`config.mk`:
```
export PLATFORM = asap7
export DESIGN_NAME = uart_frame_parser
export DESIGN_NICKNAME = d
export VERILOG_FILES = /design/src/rtl/uart_pkg.sv /design/src/rtl/uart_frame_buf.sv /design/src/rtl/uart_frame_parser.sv
export SDC_FILE = /design/constraint.sdc
export NUM_CORES = 1
export LEC_CHECK = 0
export ABC_AREA = 1
export BUFFER_PORTS_ARGS = -buffer_cell BUFx2_ASAP7_75t_R
export CAP_MARGIN = 10
export CORE_MARGIN = 0.75
export CORE_UTILIZATION = 40
export CORNER = TC
export CTS_CLUSTER_SIZE = 40
export DETAILED_ROUTE_END_ITERATION = 12
export PLACE_DENSITY = 0.59
export SLEW_MARGIN = 20
export SYNTH_ARGS = -nofsm -noshare
export SYNTH_HDL_FRONTEND = slang
export SYNTH_HIERARCHICAL = 1
export SYNTH_MINIMUM_KEEP_SIZE = 0
export SYNTH_SLANG_ARGS = --single-unit
```
`constraint.sdc`:
```
# times in ps, capacitances in fF
create_clock -name clk -period 430 [get_ports clk]
set_input_delay 43 -clock clk [delete_from_list [all_inputs] [get_ports clk]]
set_output_delay 43 -clock clk [all_outputs]
set_load 2 [all_outputs]
```
`src/rtl/uart_pkg.sv`:
```
// Shared UART constants and the frame-parser state encoding.
package uart_pkg;

   typedef enum logic [1:0] {HUNT, LEN, PAYLOAD, CHK} state_t;

   localparam logic [7:0] HEADER_DEF = 8'hAA;
   localparam int CLK_FREQ  = 100_000_000;
   localparam int BAUD_RATE = 9600;
   localparam int BIT_CYC   = CLK_FREQ / BAUD_RATE;
   // Ten byte times of ten bits each.
   localparam int TIMEOUT_CYC_DEF = 10 * 10 * BIT_CYC;

endpackage

```
`src/rtl/uart_frame_buf.sv`:
```
// Payload register file: one synchronous write port, async read, zero outside depth.
module uart_frame_buf #(
   parameter int DEPTH = 16
)(
   input  logic       clk,
   input  logic       rst,
   input  logic       we,
   input  logic [4:0] waddr,
   input  logic [7:0] wdata,
   input  logic [3:0] raddr,
   output logic [7:0] rdata
);

   logic [DEPTH-1:0][7:0] mem;

   for (genvar i = 0; i < DEPTH; i++) begin : g_ent
      always_ff @(posedge clk or negedge rst) begin
         if (!rst)                       mem[i] <= 8'd0;
         else if (we && waddr == 5'(i))  mem[i] <= wdata;
      end
   end

   always_comb begin
      rdata = 8'd0;
      for (int i = 0; i < DEPTH; i++)
         if (raddr == 4'(i)) rdata = mem[i];
   end

endmodule

```
`src/rtl/uart_frame_parser.sv`:
```
// Assembles header/length/payload/checksum frames from the uart_recv byte stream.
module uart_frame_parser
   import uart_pkg::*;
#(
   parameter int         MAX_LEN     = 16,
   parameter logic [7:0] HEADER      = HEADER_DEF,
   parameter int         TIMEOUT_CYC = TIMEOUT_CYC_DEF
)(
   input  logic       clk,
   input  logic       rst,
   input  logic       in_valid,
   input  logic [7:0] in_data,
   input  logic [3:0] rd_addr,
   output logic [7:0] rd_data,
   output logic       frame_valid,
   output logic [4:0] frame_len,
   output logic       err_chk,
   output logic       err_len,
   output logic       err_timeout,
   output logic       busy
);

   state_t      state, state_nxt;
   logic        prev_valid, accept;
   logic [4:0]  len_q, idx;
   logic [7:0]  chk;
   logic [20:0] gap;
   logic        gap_hit, len_ok;
   logic        ev_good, ev_chk, ev_len, ev_to, buf_we;

   assign accept  = in_valid & ~prev_valid;
   // An accepted byte on the limit cycle wins over the timeout.
   assign gap_hit = (state != HUNT) && !accept && (gap == 21'(TIMEOUT_CYC - 1));
   assign len_ok  = (in_data != 8'd0) && (32'(in_data) <= MAX_LEN);
   assign busy    = (state != HUNT);

   always_ff @(posedge clk or negedge rst) begin
      if (!rst) state <= HUNT;
      else      state <= state_nxt;
   end

   always_comb begin
      state_nxt = state;
      if (gap_hit) state_nxt = HUNT;
      else if (accept) begin
         case (state)
            HUNT:    if (in_data == HEADER) state_nxt = LEN;
            LEN:     state_nxt = len_ok ? PAYLOAD : HUNT;
            PAYLOAD: if (idx + 5'd1 == len_q) state_nxt = CHK;
            CHK:     state_nxt = HUNT;
            default: state_nxt = HUNT;
         endcase
      end
   end

   always_comb begin
      ev_good = 1'b0;
      ev_chk  = 1'b0;
      ev_len  = 1'b0;
      ev_to   = gap_hit;
      buf_we  = 1'b0;
      case (state)
         LEN:     ev_len  = accept && !len_ok;
         PAYLOAD: buf_we  = accept && (32'(idx) < MAX_LEN);
         CHK: begin
            ev_good = accept && (in_data == chk);
            ev_chk  = accept && (in_data != chk);
         end
         default: ;
      endcase
   end

   always_ff @(posedge clk or negedge rst) begin
      if (!rst) begin
         prev_valid  <= 1'b0;
         len_q       <= 5'd0;
         idx         <= 5'd0;
         chk         <= 8'd0;
         gap         <= 21'd0;
         frame_len   <= 5'd0;
         frame_valid <= 1'b0;
         err_chk     <= 1'b0;
         err_len     <= 1'b0;
         err_timeout <= 1'b0;
      end else begin
         prev_valid  <= in_valid;
         gap         <= (state == HUNT || accept || gap_hit) ? 21'd0 : gap + 21'd1;
         frame_valid <= ev_good;
         err_chk     <= ev_chk;
         err_len     <= ev_len;
         err_timeout <= ev_to;
         if (ev_good) frame_len <= len_q;
         if (accept && state == LEN && len_ok) begin
            len_q <= in_data[4:0];
            idx   <= 5'd0;
            chk   <= in_data;
         end
         if (accept && state == PAYLOAD) begin
            chk <= chk ^ in_data;
            idx <= idx + 5'd1;
         end
      end
   end

   uart_frame_buf #(.DEPTH(MAX_LEN)) u_buf (
      .clk   (clk),
      .rst   (rst),
      .we    (buf_we),
      .waddr (idx),
      .wdata (in_data),
      .raddr (rd_addr),
      .rdata (rd_data)
   );

endmodule

```
Yosys cells after proc, flatten, opt, wreduce, memory -nomap -nowiden:

Index checks and enable logic that the tools add are counted.

* register bits: 179
* bits in latches: 0
* memory bits (writable): 0
* ROM bits: 0
* output and inout bits: 18
* logic and storage cells: 143
* memories kept: 0

* $add $sub $neg: 2
* multiply operators: 0
* div/mod/pow operators: 0
* order comparisons: 2
* equality and inequality tests: 40
* shift operators: 0
* mux-type cells: 31
* bitwise operators: 3
* reductions and logical operators: 38

Operators with widths (number)
* 8-bit 2-to-1 mux: 18
* 5-bit by 4-bit == test with 1-bit output (second input constant): 8
* 4-bit == test (second input constant): 8
* 1-bit logical AND: 26
* 21-bit by 1-bit adder with 21-bit output (second input constant): 1
* 21-bit by 20-bit == test with 1-bit output (second input constant): 1
* 21-bit 2-to-1 mux: 1
* 5-bit by 3-bit == test with 1-bit output (second input constant): 4
* 4-bit by 3-bit == test with 1-bit output (second input constant): 4
* 5-bit by 2-bit == test with 1-bit output (second input constant): 2
* 2-bit 2-to-1 mux: 5
* 5-bit 2-to-1 mux: 2
* 4-bit by 2-bit == test with 1-bit output (second input constant): 2
* 8-bit == test: 1
* 8-bit == test (second input constant): 1
* 8-bit by 5-bit less-or-equal comparator with 1-bit output (second input constant): 1
* 8-bit != test: 1
* 2-bit one-hot mux with 4 select lines: 1
* 8-bit nonzero test: 1
* 8-bit bitwise XOR: 1
* 3-bit != test (second input constant): 2
* 2-bit nonzero test: 3
* 5-bit by 1-bit adder with 5-bit output (second input constant): 1
* 5-bit by 1-bit == test with 1-bit output (second input constant): 1
* 14 further kinds: 20

Longest topological paths before layout:

Gate-level depths: netlist (run 1).

* depth after elaboration: 17
* depth in mapped cells: 13

By module:

The synthesis (run 1) kept the hierarchy.

By module, submodules not included
* uart_frame_buf: instances 1, cells each 717, area each 102.016 sq um, seq. area each 48.522 sq um
* uart_frame_parser: instances 1, cells each 354, area each 48.201 sq um, seq. area each 19.333 sq um

Least setup slack after synthesis (run 1):

No wires, ideal clock.

* path type: reg2reg
* start: reg state[1]
* end: reg u_buf/mem[53] in the netlist's numbering
* setup time: 8.5 ps
* data arrival time: 352.4 ps
* path slack: 69.1 ps
* cell stages (with the launch flop): 14
* period minus slack after synthesis: 360.9 ps
* path through: DFFASRHQNx1 -> INVx1 -> NAND2x1 -> NOR2x1 -> BUFx2 -> AND2x2 -> INVx1 -> NOR2x1 -> AND3x1 -> AND3x1 -> BUFx3 -> BUFx3 -> NOR2x1 -> AO21x1

* word-level cells in the longest chain between the ends: 3

RTL lines
* from (decl): RTL line uart_frame_parser.sv:23 `state_t state, state_nxt;`
* from (signal assigned): RTL line uart_frame_parser.sv:39 `else state <= state_nxt;`
* 2-bit == test: RTL line uart_frame_parser.sv:62 `case (state)`
* 1-bit 2-to-1 mux: RTL line uart_frame_parser.sv:62
* via buf_we: RTL line uart_frame_parser.sv:29 `logic ev_good, ev_chk, ev_len, ev_to, buf_we;`
* 1-bit logical AND: RTL line uart_frame_buf.sv:19 `else if (we && waddr == 5'(i)) mem[i] <= wdata;`
* to (signal, indexed assignment): RTL line uart_frame_buf.sv:19
* to (decl): RTL line uart_frame_buf.sv:14 `logic [DEPTH-1:0][7:0] mem;`

The timed path passes the listed nets, and every way through them passes these cells.
A chain may end at the register's enable or synchronous reset.

Worst setup path after layout (run 1):

* start: reg state[1]
* end: reg u_buf/mem[16] in the netlist's numbering

Same word-level chain as after synthesis.

==> qor.yml, run 1 <==
setup_path:
  rrSetupSlack_ps: 48
  path_max_fanout: 16
  ff2ff_path_depth: 10
  cp-end-kind: "flop"
  worst_setup_path_start_kind: "flop"
  r2r_start: "state[1]"
  critical_path_required_ps: 510
  crit_arrival_ps: 461
  r2r-end: "u_buf/mem[16]"
  worst-setup-path-type: "reg -> reg"
drt:
  num_vias: 9973
  route.detailed.drc: 0
  drtAntennaViolNets: 0
  drt_wl_total_mm: 3.162
  drtIter0Drc: 188
  wl_per_cell_microns: 2.227
  detail_route.vias_per_cell: 7.023
  first_pass_iters: 4
clocking:
  cts_buffers: 17
  clockBufferDepth: 2
  clock-sinks: 179
  path_clk_slew_ps: 18
  cts-root-buf: "BUFx4"
  clk_latency_ps: 88
  postCtsSetupBuffers: 0
  htreeDepth: 4
  cts_tree: "done"
timing:
  worst_slew_pin_slew_ps: 177.8
  timing.final.ws_setup_ps: 48.33
  finalCriticalPeriod_ps: 381.7
  drv_slew: 0
  finalHoldViolCount: 0
  setup_violations: 0
  tns_ps: 0
  clock_skew_ps: 6.267
  slew_headroom_pct: 44.42
  period_share_pct: 88.76
  grt_setup_unrepaired: "false"
  fmax_mhz: 2620
global_routing:
  grt_pass1_vias: 8816
  grt_pass1_wl_mm: 4.916
  gr-total-overflow: 0
  grt_max_degree: 50
  grt_usage_pct: 9.021
hold_path:
  hp-class: "in -> reg"
  holdPathStages: 3
  min_from: "in_data[1]"
  whs_endpoint: "u_buf/mem[17]"
placement:
  gp_congestion: 0.5563
  place_ws_ps: 63.47
  port_buffers: 32
  hpwl_mm: 2.170
final_layout:
  regArea_sq_um: 67.86
  multiInputGateArea_sq_um: 70.87
  layout-drive-gt1-share_pct: 14.16
  layout.cells.most_common: "NOR2x1"
  nets: 1280
  area_growth_pct: 10.65
  fill_cells: 1980
  final_cell_mix: "185 x NOR2x1, 179 x DFFASRHQNx1, 179 x TIEHIx1"
  diodes: 0
power:
  power.density_nw_per_um2: 11710
  peakVddDrop_mv: 4.783
  p_leak_nw: 113.7
synthesis:
  async_reset_ff_share_pct: 100.0
  ys_ff_latch: 179
  yosysUniqueCellTypes: 39
  ys_warn_count: 33
  avgSynthCellArea_sq_um: 0.1403
  netlist.area_leader.share_pct: 45.17
  yosys_most_used_dff: "DFFASRHQNx1"
  seq_area_frac_synth_pct: 45.17
  synth_cells: 1071
  yosysTopAreaCell: "DFFASRHQNx1"
  netlist_area_sq_um: 150.2
  yosys-top-cells-area: "DFFASRHQNx1 45%, NOR2x1 11%, AO21x1 9.3%"
floorplanning:
  die_w_microns: 20.88
  pin_count: 33
  dieArea_sq_um: 435.9
  die_h_microns: 20.88
  start_util_pct: 40.53
  core_sq_um: 370.6
  fp-row-count: 71
outcome:
  status: "completed"
run:
  cap_violations: 0
cell type report:
cell class	count	share of cell area (%)
tap	142	2.491
clock buffer	22	2.526
multi-input combinational	710	42.64
clock inverter	10	0.5263
sequential	179	40.82
timing repair buffer	62	3.018
tie	179	4.711
inverter	116	3.263
state kept, by name (all words and copies together) (netlist names), 2 cells and up:
signal and cells:
chk 8, state 2, idx 5, gap 21
frame_len 5, len_q 5, u_buf/mem 128
how the worst max path moves through the flow:
| stage | from | to | cells past startpoint |
|---|---|---|---|
| finish | state[1] | u_buf/mem[16] | 10 |
| global route | state[1] | u_buf/mem[39] | 10 |
| CTS | state[1] | u_buf/mem[16] | 10 |
| detailed placement | rd_addr[3] | rd_data[0] | 11 |
| global placement | rd_addr[3] | rd_data[0] | 11 |
| floorplan | state[1] | u_buf/mem[53] | 13 |
synth_stat cells, types with 4 or more instances:
library cell and number:
NAND2x1 63, NAND3x1 23, NOR3x1 12, BUFx2 18, BUFx6f 4, XOR2x2 11
NAND2x2 8, AND4x1 14, INVx1 106, OR3x1 29, AND2x2 20, BUFx3 38
AOI22x1 7, OAI21x1 35, AND3x1 41, AOI21x1 33, OR4x1 25, NOR2x1 185
OA21x2 17, NOR2x2 13, INVx2 7, OAI22x1 4, DFFASRHQNx1 179, AO21x1 160
report_power, final:
part / leakage [nW] / total [mW] / internal [mW] / switching (mW)
Clock: 7.21 / 0.406 / 0.211 / 0.195
Sequential: 32.9 / 0.890 / 0.730 / 0.159
Combinational: 73.6 / 0.650 / 0.314 / 0.336
worst max-delay path, stage by stage (launching register included):
cell	delay [ps]
DFFASRHQNx1	75
INVx1	19
NAND2x1	16
NOR2x1	17
AND2x2	22
INVx1	9
NOR2x1	18
AND3x1	40
AND3x1	87
NOR2x1	30
AO21x1	28
metal layers:
layer / wire (microns) / global-route usage [%]
M3: 1518 / 17.28
M4: 212 / 2.160
M2: 1399 / 23.41
M7: 0 / 0
M6: 0 / 0
M5: 32 / 1.435
through the flow:
| step | cells | instance area, sq um | hold WS (ps) | utilization [%] | power [mW] |
|---|---|---|---|---|---|
| global route | 1420 | 166.2 | 0.8895 | 44.85 | 2.014 |
| CTS | 1419 | 166.1 | 1.556 | 44.83 | 1.950 |
| finish | 1420 | 166.2 | 6.240 | 44.85 | 1.946 |
| floorplan | 1248 | 158.0 | 21.84 | - | 1.456 |
| detailed placement | 1377 | 160.3 | 49.77 | 43.26 | 1.546 |
| global placement | 1377 | 160.3 | 49.80 | 43.26 | 1.542 |
cells by family after synthesis:
logic type,Yosys count,synth area share [%]
simple gates,438,28.73
compound gates,259,17.05
buf+inv,180,7.590
flops,179,45.17
xor+xnor,13,1.398
other cells,2,0.05824
what timing repair did:
action | CTS | global route
hold buffers | 10 | 1
resized for setup | 0 | 0
endpoints found under the hold margin | 84 | 1
endpoints found under the setup margin | 0 | 0
No activity file was read; power rests on OpenSTA's default activity.
==> run 2, diff against run 1 <==
--- a/config.mk
+++ b/config.mk
@@ -5,10 +5,8 @@
 export SDC_FILE = /design/constraint.sdc
 export NUM_CORES = 1
 export LEC_CHECK = 0
-export ABC_AREA = 1
 export BUFFER_PORTS_ARGS = -buffer_cell BUFx2_ASAP7_75t_R
 export CAP_MARGIN = 10
-export CORE_MARGIN = 0.75
 export CORE_UTILIZATION = 40
 export CORNER = TC
 export CTS_CLUSTER_SIZE = 40
==> run 2 against run 1 <==
Effect of this change:
- via count down 4.5%
- non-clock buffer count decreased by 4
- worst setup slack got worse by 5.3 ps
- synthesized cell count down 12%
- cell count fell by 9.4%
- largest cell class is now flip-flops and latches
- critical path type is now reg -> out
- hold slack got worse by 0.51 ps
- design area down 5.5%
- clock power barely moved
- wire length decreased by 2.1%
- sequential cell count unchanged
==> qor.yml, run 2 <==
clocking:
  postCtsSetupBuffers: 0  # unchanged
  path_clk_slew_ps: 17  # about the same
  cts_tree: "done"
  htreeDepth: 4  # unchanged
  postCtsHoldBufs: 7  # -3
  clock-sinks: 179  # unchanged
  clk_latency_ps: 88  # about the same
  cts_buffers: 17  # unchanged
  cts-root-buf: "BUFx4"
  clockBufferDepth: 2  # unchanged
  postCtsResizedCells: 0  # unchanged
floorplanning:
  die_w_microns: 20.73  # -0.69%
  fp-row-count: 69  # -2.8%
  core_sq_um: 348.1  # -6.1%
  dieArea_sq_um: 429.9  # -1.4%
  die_h_microns: 20.73  # -0.69%
  pin_count: 33  # unchanged
  start_util_pct: 40.33  # -0.20 points
drt:
  first_pass_iters: 4  # unchanged
  wl_m4_microns: 206  # -2.8%
  drtIter0Drc: 300  # +60%
  route.detailed.drc: 0  # unchanged
  drt_wl_total_mm: 3.096  # -2.1%
  detail_route.vias_per_cell: 7.410  # +5.5%
  dr_wl_m3_mm: 1.539  # +1.4%
  wl_per_cell_microns: 2.407  # +8.1%
  drt-m2-wl_mm: 1.316  # -5.9%
  drtAntennaViolNets: 0  # unchanged
  num_vias: 9529  # -4.5%
synthesis:
  yosys_most_used_dff: "DFFASRHQNx1"
  yosysUniqueCellTypes: 39  # unchanged
  synthMostInstantiatedCell: "DFFASRHQNx1"
  async_reset_ff_share_pct: 100.0  # unchanged
  synthAdderAreaFrac_pct: 0  # unchanged
  synth_compound_area_share_pct: 22.15  # +5.1 points
  synthTopCellsByCount: "179 x DFFASRHQNx1, 109 x NAND2x1, 108 x AO21x1"
  seq_area_frac_synth_pct: 48.33  # +3.2 points
  avgSynthCellArea_sq_um: 0.1492  # +6.4%
  synth_comb_area_leader: "simple AND/OR/NAND/NOR gates"
  netlist.area_leader.share_pct: 48.33  # +3.2 points
  ys_warn_count: 33  # unchanged
  ys_ff_latch: 179  # unchanged
  synthXorXnorAreaFrac_pct: 2.171  # +0.77 points
  synth-simple-area-share_pct: 22.31  # -6.4 points
  synth_cells: 941  # -12%
  yosysTopAreaCell: "DFFASRHQNx1"
  netlist_area_sq_um: 140.4  # -6.5%
  yosys-top-cells-area: "DFFASRHQNx1 48%, NAND2x1 6.8%, AO21x1 6.7%"
placement:
  gp_congestion: 0.5897  # +6.0%
  hpwl_mm: 2.103  # -3.1%
  port_buffers: 32  # unchanged
  post_dp_cell_area_sq_um: 151.4  # -5.6%
  placed_cells: 1248  # -9.4%
power:
  p_int_mw: 0.6438  # -49%
  swShare_pct: 28.12  # -7.3 points
  switchingPower_mw: 0.2519  # -63%
  p_seq_share_pct: 43.4  # -2.3 points
  power.density_nw_per_um2: 5704  # -51%
  p_clk_share_pct: 45.4  # +24 points
  p_leak_nw: 125.7  # +11%
  power_mw: 0.8958  # -54%
  peakVddDrop_mv: 2.203  # -54%
  power.share.combinational_pct: 11.2  # -22 points
setup_path:
  worst-setup-path-type: "reg -> out"
  crit_arrival_ps: 344  # -117 ps
  worst_setup_path_start_kind: "flop"
  critical_path_required_ps: 387  # -123 ps
  ff2ff_path_depth: 8  # -2
  cp-end-kind: "output port"
  path_max_fanout: 2  # -14
final_layout:
  area_growth_pct: 11.86
  largest_register_ffs: 128  # unchanged
  regArea_sq_um: 67.86  # unchanged
  nets: 1151  # -10%
  multiInputGateArea_sq_um: 65.46  # -7.6%
  layout.cells.non_filler: 1286  # -9.4%
  fill_cells: 1747  # -12%
  layout-drive-gt1-share_pct: 28.14  # +14 points
  diodes: 0  # unchanged
  final_cell_mix: "179 x DFFASRHQNx1, 179 x TIEHIx1, 109 x NAND2x1"
  top_regs: "u_buf/mem x128, gap x21, chk x8"
  regMostFlops: "u_buf/mem"
  fin_area_sq_um: 157.0  # -5.5%
global_routing:
  grt_pass1_vias: 8129  # -7.8%
  gr-total-overflow: 0  # unchanged
  grt_usage_pct: 8.723  # -0.30 points
  grt_max_degree: 55  # +10%
  grt_pass1_wl_mm: 4.691  # -4.6%
timing:
  worst_slew_pin_slew_ps: 164.6  # -13.28 ps
  grt_setup_unrepaired: "false"
  clock_skew_ps: 6.303  # +0.03583 ps
  fmax_mhz: 2584  # -1.4%
  finalCriticalPeriod_ps: 387.0  # +5.316 ps
  period_share_pct: 90.00  # +1.2 points
  setup_violations: 0  # unchanged
  drv_slew: 0  # unchanged
  finalHoldViolCount: 0  # unchanged
  tns_ps: 0  # unchanged
  slew_headroom_pct: 48.57  # +4.1 points
hold_path:
  hp-class: "in -> reg"
  holdPathStages: 3  # unchanged
outcome:
  status: "completed"
run:
  cap_violations: 0  # unchanged
-- run 2: changes by cell type after synthesis, moves of 25 or more --
cell / delta
OAI21x1: -25
OA21x2: +72
INVx1: -63
OA211x2: +25
NOR2x1: -110
NAND2x1: +46
AO21x1: -52
-- run 2: worst paths after layout --
path                               start       endpoint  slack [ps]
setup / recovery           u_buf/mem[35]     rd_data[3]          43
max in group asynchronous            rst  u_buf/mem[30]         297
hold reg to reg             frame_len[4]   frame_len[4]          59
min in group asynchronous            rst  u_buf/mem[15]          18
hold / removal                in_data[1]         chk[1]           6
setup reg to reg                state[1]   u_buf/mem[0]          67
-- run 2: metrics by stage --
step | utilization, % | worst slack, ps | hold slack (ps)
after floorplan | - | 13.94 | 21.84
after global placement | 43.50 | 66.78 | 51.04
after detailed placement | 43.50 | 66.19 | 51.47
after CTS | 45.12 | 37.92 | 1.078
after global routing | 45.12 | 27.55 | 0.5786
final | 45.12 | 43.02 | 5.727
-- run 2: cells by family after synthesis --
group                     count (synthesis)
AOI/OAI and AO/OA                       293
xor gates and xnor gates                 19
buffers and inverters                   105
DFF                                     179
other                                     2
and+or+nand+nor                         343
-- run 2: layout make-up --
cell class | count | share of cell area, %
tap | 138 | 2.562
clock buffer | 25 | 2.925
clock inverter | 6 | 0.3342
tie | 179 | 4.986
sequential | 179 | 43.21
inverter | 46 | 1.328
multi-input combinational | 655 | 41.69
timing repair buffer | 58 | 2.971
-- run 2: routing by layer --
metal | track usage, % | vias to the layer above | part of all wire (%)
M7 | 0 | - | 0
M6 | 0 | 0 | 0
M5 | 1.354 | 0 | 1.1
M4 | 1.958 | 40 | 6.7
M3 | 17.23 | 454 | 50
M2 | 22.14 | 5570 | 43
M1 | - | 3465 | -
-- run 2: critical path, cell delays in order, from the launching register on --
cell and delay [ps]:
DFFASRHQNx1 64, AND2x2 27, AO21x1 24, OA33x2 36, OA211x2 38, AO21x1 25, AOI22x1 16, BUFx2 24
-- run 2: power groups by stage --
stage | Combinational, mW | Clock, mW | Sequential, mW
5_1_grt | 0.106 | 0.426 | 0.388
3_3_place_gp | 0.0994 | 0 | 0.399
3_5_place_dp | 0.0993 | 0 | 0.399
2_1_floorplan | 0.0696 | 0 | 0.399
4_1_cts | 0.101 | 0.411 | 0.389
6_report | 0.101 | 0.407 | 0.388
==> run 3, diff against run 2 <==
==> constraint.sdc (replaced) <==
# times in ps, capacitances in fF
create_clock -name clk -period 370 [get_ports clk]
set_input_delay 37 -clock clk [delete_from_list [all_inputs] [get_ports clk]]
set_output_delay 37 -clock clk [all_outputs]
set_load 2 [all_outputs]
==> run 3 against run 2 <==
Effect of this change:
- the run now ends with setup timing unresolved
- critical path type unchanged
- global-route usage grew 0.16 points
- sequential share of layout area down 1.0 points
- combinational power grew 21%
- utilization is 1.1 points higher
- largest cell class unchanged
- clock-buffer cell count decreased by 8
- register-to-register slack lost 40 ps
- hold slack got worse by 3.6 ps
==> qor.yml, run 3 (synthesized netlist as in run 2, its figures left out) <==
outcome:
  status: "complete, but fails checks"
  violations: "setup timing"
drt:
  first_pass_iters: 4  # unchanged
  wl_per_cell_microns: 2.386  # -0.91%
  num_vias: 9680  # +1.6%
  route.detailed.drc: 0  # unchanged
  detail_route.vias_per_cell: 7.361  # -0.66%
  drt_wl_total_mm: 3.137  # +1.3%
  drtAntennaViolNets: 0  # unchanged
  drtIter0Drc: 235  # -22%
timing:
  setup_violations: 3  # +3
  grt_setup_unrepaired: "true"
  finalHoldViolCount: 0  # unchanged
  worst_slew_pin_slew_ps: 156.9  # -7.706 ps
  drv_slew: 0  # unchanged
  period_share_pct: 102.2
  whs_ps: 2.129  # -3.597 ps
  slew_headroom_pct: 50.98  # +2.4 points
  timing.final.ws_setup_ps: -8.314  # -51.33 ps
  finalCriticalPeriod_ps: 378.3
  fmax_mhz: 2643
  clock_skew_ps: 6.093  # -0.2101 ps
global_routing:
  grt_max_degree: 57  # +3.6%
  grt_pass1_vias: 8587  # +5.6%
  gr-total-overflow: 0  # unchanged
  grt_pass1_wl_mm: 4.829  # +2.9%
  grt_usage_pct: 8.882  # +0.16 points
hold_path:
  hp-class: "in -> async"
clocking:
  path_clk_slew_ps: 19  # +2 ps
  cts-root-buf: "BUFx4"
  cts_buffers: 17  # unchanged
  clock-sinks: 179  # unchanged
  clk_latency_ps: 88  # about the same
  cts_tree: "done"
  clockBufferDepth: 2  # unchanged
  htreeDepth: 4  # unchanged
setup_path:
  path_max_fanout: 2  # unchanged
  crit_family: "compound AO/OA/AOI/OAI gates"
  critical_path_required_ps: 333  # -54 ps
  cp-end-kind: "output port"
  crit_buf_inv: 1  # unchanged
  path_common_cell: "AO21x1"
  crit_path_cell_trace: "AND2x2 > AO21x1 > OA33x2 > OA211x2 > AO21x1 > AOI22x1 > BUFx3"
  worst_setup_path_start_kind: "flop"
  crit_slowest_cell: "DFFASRHQNx1"
  worst-setup-path-type: "reg -> out"
  crit_arrival_ps: 341  # -3 ps
  startpoint: "u_buf/mem[35]"
  cpPeakStageDelay_ps: 63  # about the same
  r2r_start: "prev_valid"
floorplanning:
  dieArea_sq_um: 429.9  # unchanged
  fp-row-count: 69  # unchanged
  die_h_microns: 20.73  # unchanged
  core_sq_um: 348.1  # unchanged
  pin_count: 33  # unchanged
  die_w_microns: 20.73  # unchanged
  start_util_pct: 40.33  # unchanged
final_layout:
  area_growth_pct: 14.61
  utilization_pct: 46.23  # +1.1 points
  fill_cells: 1788  # +2.3%
  final_cell_mix: "179 x DFFASRHQNx1, 179 x TIEHIx1, 109 x NAND2x1"
  diodes: 0  # unchanged
  nets: 1179  # +2.4%
  regMostFlops: "u_buf/mem"
  top_regs: "u_buf/mem x128, gap x21, chk x8"
  layout-drive-gt1-share_pct: 29.99  # +1.9 points
  largest_register_ffs: 128  # unchanged
power:
  peakVddDrop_mv: 3.286  # +49%
  power.density_nw_per_um2: 6499  # +14%
  p_leak_nw: 130.3  # +3.7%
placement:
  port_buffers: 32  # unchanged
  gp_congestion: 0.5779  # -2.0%
  hpwl_mm: 2.155  # +2.4%
run:
  cap_violations: 0  # unchanged
run 3: cell count changes in the layout (fill, tap and decap cells not counted), sizes merged:
cell / previous run / this run
INV: 52 / 55
BUF: 83 / 103
CKINVDC: 0 / 6
run 3: stage by stage:
| stage | cell area, sq um | TNS [ps] | setup WS, ps | power (mW) | cells |
|---|---|---|---|---|---|
| 2_1_floorplan | 148.5 | 0 | 0.1026 | 0.5443 | 1118 |
| 3_3_place_gp | 152.7 | 0 | 36.20 | 0.5811 | 1261 |
| 3_5_place_dp | 152.7 | 0 | 32.85 | 0.5809 | 1261 |
| 4_1_cts | 160.8 | -20.33 | -7.940 | 1.050 | 1314 |
| 5_1_grt | 160.9 | -65.19 | -19.60 | 1.075 | 1315 |
| 6_report | 160.9 | -14.64 | -8.314 | 1.046 | 1315 |
run 3: path summary, 6_finish.rpt:
| path | endpoint | slack [ps] | depth (start not counted) |
|---|---|---|---|
| worst max-delay path | rd_data[3] | -8 | 7 |
| worst min-delay path | u_buf/mem[14] | 2 | 4 |
| worst max register to register | u_buf/mem[112] | 27 | 8 |
| worst min register to register | frame_len[4] | 59 | 1 |
| max in group asynchronous | err_chk | 305 | 4 |
| min in group clk | u_buf/mem[46] | 8 | 3 |
run 3: repair_timing:
| action | in CTS | in global routing |
|---|---|---|
| hold buffers | 15 | 0 |
| pin swaps | 10 | 4 |
| setup buffers | 6 | 1 |
| setup endpoints to repair | 5 | 5 |
| endpoints found under the hold margin | 79 | 0 |
run 3: final cells by class:
type	instances	area, sq um	area share [%]
sequential	179	67.86	42.17
clock buffer	17	3.368	2.093
tie	179	7.829	4.866
multi-input combinational	655	65.46	40.69
clock inverter	15	2.974	1.848
tap	138	4.024	2.501
timing repair buffer	86	7.290	4.531
inverter	46	2.100	1.305
run 3: layer usage:
layer  wire, microns  global-route usage, %  share of wire, %  vias to the layer above
M3              1551                  17.48                49                      479
M6                 0                      0                 0                        0
M5                35                  1.345               1.1                        0
M4               233                  2.102               7.4                       36
M2              1317                  22.56                42                     5643
M7                 0                      0                 0                        -
M1                 -                      -                 -                     3522
run 3: power by group:
part	switching [mW]	internal (mW)
sequential	0.00221	0.448
clock	0.255	0.218
combinational	0.0771	0.0451
total	0.335	0.711
run 3: tightest hold or removal path: cells and delay by family:
family / cells / cell delay [ps]
buffers and inverters: 4 / 84
